## src/rtl/vend_sequencer.sv

```systemverilog
// Next-state sequencer for the vending-machine controller: tracks credit against a
// fixed price and times the dispense / change-return phases on the fsm_state bus.
module vend_sequencer #(
    parameter int unsigned PRICE          = 75,
    parameter int unsigned PULSE_CYCLES   = 4,
    parameter int unsigned TIMEOUT_CYCLES = 1000
) (
    input  logic       clk,
    input  logic       rst_n,
    input  logic       select,
    input  logic       coin_quarter,
    input  logic       coin_dime,
    input  logic       cancel,
    output logic [2:0] fsm_state,
    output logic [7:0] credit,
    output logic [7:0] change_amt,
    output logic       busy
);

    typedef enum logic [2:0] {
        WAITSELECTION = 3'd0,
        WAITPAYMENT   = 3'd1,
        GOTQUARTER    = 3'd2,
        GOTDIME       = 3'd3,
        DISPENSING    = 3'd4,
        CHANGERETURN  = 3'd5
    } state_t;

    localparam int PW = (PULSE_CYCLES > 1) ? $clog2(PULSE_CYCLES) : 1;
    localparam int TW = (TIMEOUT_CYCLES > 1) ? $clog2(TIMEOUT_CYCLES) : 1;
    localparam logic [PW-1:0] PULSE_LAST = PW'(PULSE_CYCLES - 1);
    localparam logic [TW-1:0] TMO_LAST   = TW'(TIMEOUT_CYCLES - 1);
    localparam logic [7:0]    PRICE_C    = 8'(PRICE);

    state_t        r_state;
    logic [7:0]    r_credit;
    logic [7:0]    r_change;
    logic [PW-1:0] r_pulse;
    logic [TW-1:0] r_tmo;
    logic          r_busy;

    state_t        w_state_nx;
    logic [7:0]    w_credit_nx;
    logic [7:0]    w_change_nx;
    logic [PW-1:0] w_pulse_nx;
    logic [TW-1:0] w_tmo_nx;
    logic          w_tmo_hit;
    logic          w_pulse_done;

    assign w_tmo_hit    = (r_tmo == TMO_LAST);
    assign w_pulse_done = (r_pulse == PULSE_LAST);

    always_ff @(posedge clk or negedge rst_n) begin
        if (!rst_n) begin
            r_state  <= WAITSELECTION;
            r_credit <= 8'd0;
            r_change <= 8'd0;
            r_pulse  <= '0;
            r_tmo    <= '0;
            r_busy   <= 1'b0;
        end else begin
            r_state  <= w_state_nx;
            r_credit <= w_credit_nx;
            r_change <= w_change_nx;
            r_pulse  <= w_pulse_nx;
            r_tmo    <= w_tmo_nx;
            r_busy   <= (w_state_nx != WAITSELECTION);
        end
    end

    always_comb begin
        w_state_nx  = r_state;
        w_credit_nx = r_credit;
        w_change_nx = r_change;
        w_pulse_nx  = r_pulse;
        w_tmo_nx    = r_tmo;
        case (r_state)
            WAITSELECTION: begin
                if (select) begin
                    w_state_nx  = WAITPAYMENT;
                    w_credit_nx = 8'd0;
                    w_tmo_nx    = '0;
                end
            end
            WAITPAYMENT: begin
                if (coin_quarter) begin
                    w_state_nx  = GOTQUARTER;
                    w_credit_nx = r_credit + 8'd25;
                    w_tmo_nx    = '0;
                end else if (coin_dime) begin
                    w_state_nx  = GOTDIME;
                    w_credit_nx = r_credit + 8'd10;
                    w_tmo_nx    = '0;
                end else if (cancel || w_tmo_hit) begin
                    w_tmo_nx = '0;
                    if (r_credit != 8'd0) begin
                        w_state_nx  = CHANGERETURN;
                        w_change_nx = r_credit;
                        w_pulse_nx  = '0;
                    end else begin
                        w_state_nx = WAITSELECTION;
                    end
                end else begin
                    w_tmo_nx = r_tmo + TW'(1);
                end
            end
            GOTQUARTER, GOTDIME: begin
                // The timeout is measured from the coin edge, so this cycle counts too.
                w_tmo_nx = r_tmo + TW'(1);
                if (r_credit >= PRICE_C) begin
                    w_state_nx = DISPENSING;
                    w_pulse_nx = '0;
                end else begin
                    w_state_nx = WAITPAYMENT;
                end
            end
            DISPENSING: begin
                if (w_pulse_done) begin
                    w_pulse_nx = '0;
                    if (r_credit > PRICE_C) begin
                        w_state_nx  = CHANGERETURN;
                        w_change_nx = r_credit - PRICE_C;
                    end else begin
                        w_state_nx  = WAITSELECTION;
                        w_credit_nx = 8'd0;
                    end
                end else begin
                    w_pulse_nx = r_pulse + PW'(1);
                end
            end
            CHANGERETURN: begin
                if (w_pulse_done) begin
                    w_state_nx  = WAITSELECTION;
                    w_credit_nx = 8'd0;
                    w_change_nx = 8'd0;
                    w_pulse_nx  = '0;
                end else begin
                    w_pulse_nx = r_pulse + PW'(1);
                end
            end
            default: begin
                w_state_nx  = WAITSELECTION;
                w_credit_nx = 8'd0;
                w_change_nx = 8'd0;
                w_pulse_nx  = '0;
                w_tmo_nx    = '0;
            end
        endcase
    end

    assign fsm_state  = r_state;
    assign credit     = r_credit;
    assign change_amt = r_change;
    assign busy       = r_busy;

endmodule

```

## config.mk

```make
export PLATFORM = asap7
export DESIGN_NAME = vend_sequencer
export DESIGN_NICKNAME = d
export VERILOG_FILES = /design/src/rtl/vend_sequencer.sv
export SDC_FILE = /design/constraint.sdc
export NUM_CORES = 1
export LEC_CHECK = 0
export ABC_AREA = 1
export BUFFER_PORTS_ARGS = -buffer_cell BUFx4_ASAP7_75t_R
export CORE_MARGIN = 1.2
export CORE_UTILIZATION = 61
export CORNER = BC
export DETAILED_ROUTE_END_ITERATION = 16
export PLACE_DENSITY_LB_ADDON = 0.25
export RECOVER_POWER = 25
export REMOVE_ABC_BUFFERS = 1
export SYNTH_ARGS = -nofsm -noshare
export SYNTH_HDL_FRONTEND = slang
export SYNTH_SLANG_ARGS = --single-unit
export TNS_END_PERCENT = 100
```

## constraint.sdc

```tcl
# times in ps, capacitances in fF
create_clock -name clk -period 370 [get_ports clk]
set_clock_uncertainty 5 [all_clocks]
set_input_delay 0 -clock clk [delete_from_list [all_inputs] [get_ports clk]]
set_output_delay 0 -clock clk [all_outputs]
set_load 0.5 [all_outputs]
```

# Yosys cells after proc, flatten, opt, wreduce, memory -nomap -nowiden
# Cells that the tools add are included.
classes:
  n_addsub: 5
  n_lt_le_gt_ge: 2
  eq_ne: 18
  n_mux: 36
  bitwise_logic: 4
  n_reduce_logical: 11
op_table:
  columns: ["cell", "n"]
  rows:
  - ["$mux 8", 12]
  - ["$mux 10", 4]
  - ["$pmux 10 s4", 1]
  - ["$pmux 8 s5", 1]
  - ["$pmux 8 s4", 1]
  - ["$mux 3", 9]
  - ["$ne 2x2->1 const B", 10]
  - ["$pmux 3 s5", 1]
  - ["$mux 2", 6]
  - ["$reduce_and 6->1", 2]
  - ["$add 10x1->10 const B", 1]
  - ["$eq 10x10->1 const B", 1]
  - ["$add 8x4->8 const B", 1]
  - ["$add 8x5->8 const B", 1]
  - ["$ge 8x7->1 const B", 1]
  - ["$gt 8x7->1 const B", 1]
  - ["$pmux 2 s4", 1]
  - ["$reduce_and 8->1", 1]
  - ["$reduce_bool 8->1", 1]
  - ["$sub 8x7->8 const B", 1]
  - ["$eq 3x2->1 const B", 2]
  - ["$eq 3x3->1 const B", 2]
  - ["$not 1->1", 4]
  - ["$reduce_or 2->1", 2]
  - ["9 further kinds", 9]
word_totals:
  register_bits: 32
  inputBits: 6
  output_inout_bits: 20
  wordCells: 82

# Longest topological paths before layout
# Gate-level depths: netlist of the first run.
depth:
  ltp_word: 7
  ltp_mapped: 10

# Worst setup path before layout of the first run
# OpenSTA, ideal clock, no wires.
synth_timing:
  kind: "reg-to-reg"
  startpoint: "reg r_state[0] (netlist: fsm_state[0])"
  endpoint: "reg r_change[0] (netlist: change_amt[0])"
  setup_time_ps: 15.3
  arrival_time_ps: 186.2
  required_ps: 349.7
  slack_ps: 163.5
  path_stages_with_launch: 10
  path_buffers: 1
  synth_period_minus_slack_ps: 206.5
  path_cell_list: "DFFASRHQNx1 -> INVx3 -> AND3x1 -> BUFx3 -> NAND2x1 -> NAND3x1 -> NOR2x1 -> NAND2x2 -> OAI21x1 -> OAI21x1"
synth_between:
  elab_chain_len: 4
  word_cells_on_any_way: 17
  cone_classes: "eq/ne (12); mux (1); bitwise (1); reduce/logical (3)"
synth_lines:
  columns: ["item", "line_no", "rtl"]
  rows:
  - ["from (decl)", "35", "state_t r_state;"]
  - ["from (signal assigned)", "62", "r_state <= w_state_nx;"]
  - ["$eq 3x2->1 or $logic_not 3->1 (tied branches)", "77", "case (r_state)"]
  - ["$reduce_or 3->1 (no source line)", null, null]
  - ["$not 1->1 (no source line)", null, null]
  - ["$reduce_and 8->1 (no source line)", null, null]
  - ["to (signal assigned)", "64", "r_change <= w_change_nx;"]
  - ["to (decl)", "37", "logic [7:0] r_change;"]
# Several ways; a longest one is shown, not always the timed one.
# A chain may end at the register's enable or synchronous reset.

# Final worst setup path of the first run
layout_timing:
  startpoint: "reg r_state[1] (netlist: fsm_state[1])"
  endpoint: "reg r_credit[5] (netlist: credit[5])"
layout_between:
  elab_chain_len: 4
  word_cells_on_any_way: 15
  cone_classes: "eq/ne (10); mux (1); bitwise (1); reduce/logical (3)"
layout_lines:
  columns: ["item", "line_no", "rtl"]
  rows:
  - ["$eq 3x2->1", "77", null]
  - ["$reduce_or 2->1", "77", null]
  - ["$not 1->1 (no source line)", null, null]
  - ["$reduce_and 6->1 (no source line)", null, null]
  - ["to (signal assigned)", "63", "r_credit <= w_credit_nx;"]
  - ["to (decl)", "36", "logic [7:0] r_credit;"]
# Several ways; a longest one is shown, not always the timed one.

==> results.cfg, run 1 <==
[clock_tree]
insertion_delay_ps = 38
h-tree-depth = 2
cts_buffer_depth = 2
path_clk_slew_ps = 22
clock-sinks = 32
cts_resized = 0
cts_made_buffers = 5
cts-root-buf = BUFx2
cts_tree = built

[placement]
port_buffers = 25
pre_cts_slack_ps = 128
hpwl_um = 507
gp_congestion = 0.524

[grt]
grt_pass1_wl_um = 1130
grt-ovfl-total = 0
globalRouteTotalUtil = 0.0803
grt_max_degree = 33
grt_pass1_vias = 2493

[setup_path]
worstSetupPathType = reg2reg
cp-end-kind = flip-flop
reg2reg_slack_ps = 123
critPathRequiredTime_ps = 390
cp.arrival_ps = 268
cp-start-kind = flip-flop
cp_cell_sequence = INVx3, NOR2x1, NAND2x2, NOR2x2, NAND2x2, INVx2, NOR3x2, NAND2x1, NAND2x1
crit_fanout = 13
max_stage_delay_ps = 60
slowest_stage = DFFASRHQNx1

[synth]
synthTopCellsByCount = NAND2x1 (46), INVx1 (43), OAI21x1 (41)
synth_most_common_cell = NAND2x1
ys_ff_latch = 32
syn_avg_cell_area_um2 = 0.128
yosysSeqAreaShare = 0.322
synth_cells = 294
yosys.area.top_type = DFFASRHQNx1
synth_async_sr_flop_share = 1.00
yosysUniqueCellTypes = 33
synthFlopType = DFFASRHQNx1
synth_top_area_frac = 0.322
synth_area_um2 = 37.7
yosys_warnings = 1
synthTopCellsByArea = DFFASRHQNx1 (32%), OAI21x1 (13%), NAND2x1 (11%)

[worst_hold_path]
min_path_type = in2reg

[power]
p_leak_nw = 22.4
vdd_drop_max_mv = 5.00
p_per_area_nw_per_um2 = 20100

[floorplanning]
start_util = 0.641
pin_count = 26
dieHeight_um = 10.3
die_area_um2 = 105
die_x_um = 10.3
row_count = 28
core_area_um2 = 58.8

[sta]
slew_violations = 0
finalCritPeriodShare = 0.669
finalSetupTns_ps = 0
worst_pin_slew_ps = 105
relSlewSlack = 0.673
fmax_mhz = 4040
fin_ws_ps = 123
fin_crit_ps = 247
setup_viol = 0
holdWs_ps = 1.55
rsz0062_at_grt = false
finalHoldViolations = 0

[route]
wl_per_cell_um = 1.59
drt_first_pass_iters = 2
drtIter0Drc = 37
remaining_drc_errors = 0
viasPerCell = 6.31
via_count = 2579
antenna_left = 0
drt_wl_total_um = 652

[layout]
n_antenna_cell = 0
fin_util = 0.731
nets = 358
seqCellArea_um2 = 12.1
fillers = 309
syn2layout_area_growth_pct = 14.0
multiInputGateArea_um2 = 21.7
drive_above_1_share = 0.229

[job]
drv_cap = 0

[status]
status = completed
## area by class of cell
class                      instances  share of cell area
timing repair buffer              31              0.0695
inverter                          51              0.0570
clock inverter                     1             0.00170
sequential                        32               0.282
tie                               32              0.0326
clock buffer                       7              0.0156
multi-input combinational        199               0.504
tap                               56              0.0380
## cells by family after synthesis
family          count (synthesis)  share of synthesized area
other cells                     1                    0.00116
flops                          32                      0.322
compound gates                 79                      0.237
simple gates                  117                      0.324
buf+inv                        62                      0.103
xor+xnor                        3                     0.0128
## sequential cells by signal (all words and copies together) (netlist names)
signal and flops:
busy 1, change_amt 8, credit 8, fsm_state 3
r_pulse 2, r_tmo 10
## power breakdown
group          internal [W]  switching [W]
combinational      0.000214       0.000358
clock             0.0000412      0.0000460
sequential         0.000152      0.0000537
## per-layer routing
layer,track usage,part of all wire,wire length [µm]
M2,0.180,0.37,242
M3,0.163,0.51,333
M4,0.0253,0.090,59
M5,0.0208,0.025,16
M6,0,0,0
M7,0,0,0
## critical path: cells and delay by family, from the launching register on
| kind | cells | cell delay, ps |
|---|---|---|
| flip-flops | 1 | 60 |
| AND/OR/NAND/NOR | 7 | 130 |
| buffers and inverters | 2 | 33 |
## cells in the final DEF, fill, tap and decap left out, types with 9 or more instances in the layout
master | Yosys | layout
AND3x1 | 12 | 12
AO21x1 | 12 | 12
AOI21x1 | 14 | 14
BUFx2 | 0 | 12
BUFx4 | 0 | 25
DFFASRHQNx1 | 32 | 32
INVx1 | 43 | 43
NAND2x1 | 46 | 46
NAND2x2 | 9 | 9
NOR2x1 | 23 | 23
OAI21x1 | 41 | 41
TIEHIx1 | 1 | 32
## stage by stage
| step | instances | power, W | cell area, µm² |
|---|---|---|---|
| 3_3_place_gp | 395 | 0.000773 | 41.8 |
| 3_5_place_dp | 395 | 0.000780 | 41.8 |
| 4_1_cts | 409 | 0.000868 | 43.0 |
| 5_1_grt | 409 | 0.000902 | 43.0 |
| 6_report | 409 | 0.000865 | 43.0 |
| 2_1_floorplan | 314 | 0.000675 | 37.6 |
## final timing paths
check                             start            to  depth (start not counted)
hold / removal                   select  fsm_state[0]                          7
setup reg to reg           fsm_state[1]     credit[5]                          9
hold reg to reg              r_pulse[1]    r_pulse[1]                          1
setup / recovery           fsm_state[1]     credit[5]                          9
max in group asynchronous         rst_n      r_tmo[8]                          4
min in group asynchronous         rst_n     credit[3]                          4
## timing repair
action	in CTS	in global routing
endpoints found under the hold margin	37	0
hold buffers	6	0
setup buffers	0	0
setup endpoints to repair	0	0
(Power assumes the default switching activity.)
==> run 2: changes to the inputs <==
--- a/config.mk
+++ b/config.mk
@@ -8,7 +8,7 @@
 export ABC_AREA = 1
 export BUFFER_PORTS_ARGS = -buffer_cell BUFx4_ASAP7_75t_R
 export CORE_MARGIN = 1.2
-export CORE_UTILIZATION = 61
+export CORE_UTILIZATION = 54
 export CORNER = BC
 export DETAILED_ROUTE_END_ITERATION = 16
 export PLACE_DENSITY_LB_ADDON = 0.25
==> constraint.sdc (replaced) <==
# times in ps, capacitances in fF
create_clock -name clk -period 220 [get_ports clk]
set_clock_uncertainty 5 [all_clocks]
set_input_delay 0 -clock clk [delete_from_list [all_inputs] [get_ports clk]]
set_output_delay 0 -clock clk [all_outputs]
set_load 0.5 [all_outputs]
==> results.cfg, run 2 (synthesized netlist as in run 1, its figures left out) <==
[status]
status = finished, violations left
violations = hold timing

[setup_path]
cp.arrival_ps = 232
worstSetupPathType = reg2reg
critPathRequiredTime_ps = 239
cp-start-kind = flip-flop
cp-end-kind = flip-flop
crit_fanout = 8

[route]
viasPerCell = 6.01
wl_m2_um = 254
wl_per_cell_um = 1.52
dr_wl_m3_um = 342
via_count = 2634
drtIter0Drc = 42
drt_first_pass_iters = 4
m4_length_um = 55
top_layer_used = M5
remaining_drc_errors = 0
drt_wl_total_um = 667
antenna_left = 0

[power]
p_seq_frac = 0.206
p_sw_frac = 0.508
vdd_drop_max_mv = 7.27
power.share.clock = 0.099
p_per_area_nw_per_um2 = 34000
comb_power_share = 0.695
switchingPower_w = 0.000785
p_leak_nw = 25.2
p_int_w = 0.000760

[sta]
rsz0062_at_grt = false
holdWs_ps = -0.227
fin_crit_ps = 213
fin_ws_ps = 6.79
finalSetupTns_ps = 0
finalHoldViolations = 1
fmax_mhz = 4690
slew_violations = 0
worst_pin_slew_ps = 105
finalCritPeriodShare = 0.969
setup_viol = 0
relSlewSlack = 0.672

[layout]
layout_commonest_cell = NAND2x1
drive_above_1_share = 0.280
largest_register_ffs = 10
final_cell_mix = NAND2x1 (46), INVx1 (43), OAI21x1 (41), DFFASRHQNx1 (32), TIEHIx1 (32)
final_area_um2 = 45.4
fillers = 385
nets = 383
largest_register = r_tmo
seqCellArea_um2 = 12.1
syn2layout_area_growth_pct = 20.4
n_antenna_cell = 0
instances_no_fill = 438
multiInputGateArea_um2 = 21.7

[placement]
pre_cts_slack_ps = 9.96
port_buffers = 25
numPlacedInstances = 421
gp_congestion = 0.541
hpwl_um = 534
placed_area_um2 = 43.9

[grt]
grt_pass1_vias = 2523
grt_pass1_wl_um = 1150
globalRouteTotalUtil = 0.0780
grt-ovfl-total = 0
grt_max_degree = 33

[clock_tree]
cts_resized = 0
clock-sinks = 32
h-tree-depth = 2
cts_buffer_depth = 2
cts_made_buffers = 5
cts_tree = built
path_clk_slew_ps = 24
insertion_delay_ps = 38
cts-root-buf = BUFx2

[floorplanning]
core_area_um2 = 66.9
row_count = 30
start_util = 0.563
dieHeight_um = 10.8
die_area_um2 = 116
die_x_um = 10.8
pin_count = 26

[job]
drv_cap = 0

[worst_hold_path]
min_path_type = in2async
-- run 2: layer usage --
layer  global-route usage  vias to the layer above
M2                  0.175                     1444
M1                      -                     1065
M4                 0.0228                       20
M6                      0                        0
M3                  0.161                      105
M5                 0.0196                        0
M7                      0                        -
-- run 2: final timing paths --
path | to | cells past startpoint | slack (ps) | start
max reg2reg | change_amt[0] | 7 | 7 | fsm_state[2]
min in group clk | fsm_state[0] | 6 | 2 | coin_dime
max in group asynchronous | change_amt[5] | 3 | 188 | rst_n
max | change_amt[0] | 7 | 7 | fsm_state[2]
min reg2reg | r_pulse[1] | 1 | 37 | r_pulse[1]
min | r_tmo[9] | 3 | -0.2 | rst_n
-- run 2: critical path: stages (launching register included) --
cell and delay (ps):
DFFASRHQNx1 62, NOR2x1 20, NAND2x1 20, NAND3x1 29, NOR2x1 17, NAND2x2 23, OAI21x1 12, OAI21x1 7
-- run 2: layout make-up --
| type | count | share of cell area |
|---|---|---|
| tap | 60 | 0.0385 |
| clock inverter | 1 | 0.00161 |
| multi-input combinational | 199 | 0.477 |
| inverter | 51 | 0.0539 |
| tie | 32 | 0.0308 |
| timing repair buffer | 56 | 0.115 |
| clock buffer | 7 | 0.0157 |
| sequential | 32 | 0.267 |
-- run 2: stage by stage --
step	hold slack, ps	util	power (W)
after floorplan	-21.9	-	0.00114
after global placement	6.81	0.655	0.00137
after detailed placement	6.75	0.655	0.00138
after CTS	0.0899	0.673	0.00154
after global routing	0.712	0.678	0.00161
final	-0.227	0.678	0.00154
-- run 2: timing repair --
| action | in CTS | in global routing |
|---|---|---|
| setup buffers | 0 | 3 |
| endpoints found under the hold margin | 37 | 2 |
| endpoints found under the setup margin | 0 | 16 |
| hold buffers | 5 | 1 |
-- run 2: power groups by stage --
stage | Clock [W] | Sequential, W | Combinational, W
final | 0.000153 | 0.000318 | 0.00107
after global routing | 0.000163 | 0.000322 | 0.00113
after CTS | 0.000155 | 0.000325 | 0.00106
after detailed placement | 0 | 0.000330 | 0.00105
after global placement | 0 | 0.000329 | 0.00104
after floorplan | 0 | 0.000344 | 0.000791
==> run 3: changes to the inputs <==
--- a/config.mk
+++ b/config.mk
@@ -13,7 +13,6 @@
 export DETAILED_ROUTE_END_ITERATION = 16
 export PLACE_DENSITY_LB_ADDON = 0.25
 export RECOVER_POWER = 25
-export REMOVE_ABC_BUFFERS = 1
 export SYNTH_ARGS = -nofsm -noshare
 export SYNTH_HDL_FRONTEND = slang
 export SYNTH_SLANG_ARGS = --single-unit
==> results.cfg, run 3 (synthesized netlist as in run 1, its figures left out) <==
[layout]
layout_commonest_cell = NAND2x1
largest_register_ffs = 10
drive_above_1_share = 0.290
syn2layout_area_growth_pct = 21.4
largest_register = r_tmo
final_cell_mix = NAND2x1 (46), INVx1 (43), OAI21x1 (41), DFFASRHQNx1 (32), TIEHIx1 (32)
n_antenna_cell = 0
nets = 388
fillers = 374

[clock_tree]
cts_made_buffers = 5
clock-sinks = 32
cts_buffer_depth = 2
cts-root-buf = BUFx2
path_clk_slew_ps = 25
cts_tree = built
cts_resized = 0
h-tree-depth = 2
insertion_delay_ps = 39

[grt]
grt-ovfl-total = 0
globalRouteTotalUtil = 0.0766
grt_pass1_vias = 2498
grt_max_degree = 33
grt_pass1_wl_um = 1130

[setup_path]
critPathRequiredTime_ps = 242
cp-end-kind = flip-flop
worstSetupPathType = reg2reg
crit_fanout = 6
cp_cell_sequence = BUFx3, AND3x1, AO21x2, INVx1, NAND2x1, OR2x2, AND3x1
slowest_stage = DFFASRHQNx1
cpMostUsedCell = AND3x1
cp.arrival_ps = 235
max_stage_delay_ps = 55
cp-start-kind = flip-flop

[floorplanning]
dieHeight_um = 10.8
die_area_um2 = 116
row_count = 30
die_x_um = 10.8
start_util = 0.563
pin_count = 26
core_area_um2 = 66.9

[sta]
fin_crit_ps = 213
worst_pin_slew_ps = 106
rsz0062_at_grt = false
setup_viol = 0
finalHoldViolations = 0
fin_ws_ps = 6.92
fmax_mhz = 4690
finalSetupTns_ps = 0
slew_violations = 0
finalCritPeriodShare = 0.969
relSlewSlack = 0.667

[route]
viasPerCell = 6.06
drt_wl_total_um = 667
antenna_left = 0
remaining_drc_errors = 0
via_count = 2684
drtIter0Drc = 61
wl_per_cell_um = 1.51
drt_first_pass_iters = 4

[placement]
gp_congestion = 0.542
hpwl_um = 532
port_buffers = 25
pre_cts_slack_ps = 7.17

[status]
status = completed

[worst_hold_path]
min_path_type = in2reg

[power]
total_power_w = 0.00156
vdd_drop_max_mv = 6.56
p_per_area_nw_per_um2 = 34000
p_leak_nw = 25.7

[job]
drv_cap = 0
-- run 3: cell types whose count changed in the layout (fill, tap and decap cells not counted), sizes merged --
cell	previous run	this run
INV	52	53
BUF	63	67
-- run 3: through the flow --
stage | std cells | util | hold slack [ps] | cell area (µm²)
2_1_floorplan | 325 | - | -21.9 | 39.1
3_3_place_gp | 422 | 0.657 | 6.79 | 43.9
3_5_place_dp | 422 | 0.657 | 7.06 | 43.9
4_1_cts | 438 | 0.677 | 3.41 | 45.3
5_1_grt | 443 | 0.684 | 3.50 | 45.8
6_report | 443 | 0.684 | 4.32 | 45.8
-- run 3: worst max-delay path, delay by kind of cell, from the launching register on --
family                 cells  cell delay [ps]
DFF                        1               55
buffers and inverters      2               41
AOI/OAI and AO/OA          1               24
and+or+nand+nor            4               73
-- run 3: path summary, 6_finish.rpt --
check	from	to	slack [ps]	cells after the start
worst min-delay path	cancel	r_pulse[1]	4	6
min in group asynchronous	rst_n	r_tmo[4]	9	4
worst max-delay path	fsm_state[0]	r_tmo[2]	7	7
max in group asynchronous	rst_n	credit[5]	176	4
worst max register to register	fsm_state[0]	r_tmo[2]	7	7
worst min register to register	r_pulse[1]	r_pulse[1]	38	1
-- run 3: where the power goes --
part	switching, W	internal, W
registers	0.0000595	0.000255
clock network	0.0000837	0.0000667
logic	0.000651	0.000442
total	0.000794	0.000764
-- run 3: per-layer routing --
layer  wire length, µm  vias up  track usage
M5                  14        0       0.0189
M2                 250     1460        0.168
M7                   0        -            0
M4                  63       16       0.0250
M3                 338      134        0.159
M1                   -     1074            -
M6                   0        0            0
-- run 3: cell type report --
cell class | instances | area, µm² | area share
clock inverter | 2 | 0.160 | 0.00350
multi-input combinational | 199 | 21.7 | 0.473
timing repair buffer | 61 | 5.64 | 0.123
tie | 32 | 1.40 | 0.0306
sequential | 32 | 12.1 | 0.265
clock buffer | 6 | 0.598 | 0.0131
tap | 60 | 1.75 | 0.0382
inverter | 51 | 2.45 | 0.0535
-- run 3: repair_timing --
| action | 4_1_cts | 5_1_grt |
|---|---|---|
| setup buffers | 0 | 5 |
| endpoints found under the setup margin | 0 | 24 |
| endpoints found under the hold margin | 37 | 0 |
| hold buffers | 8 | 0 |
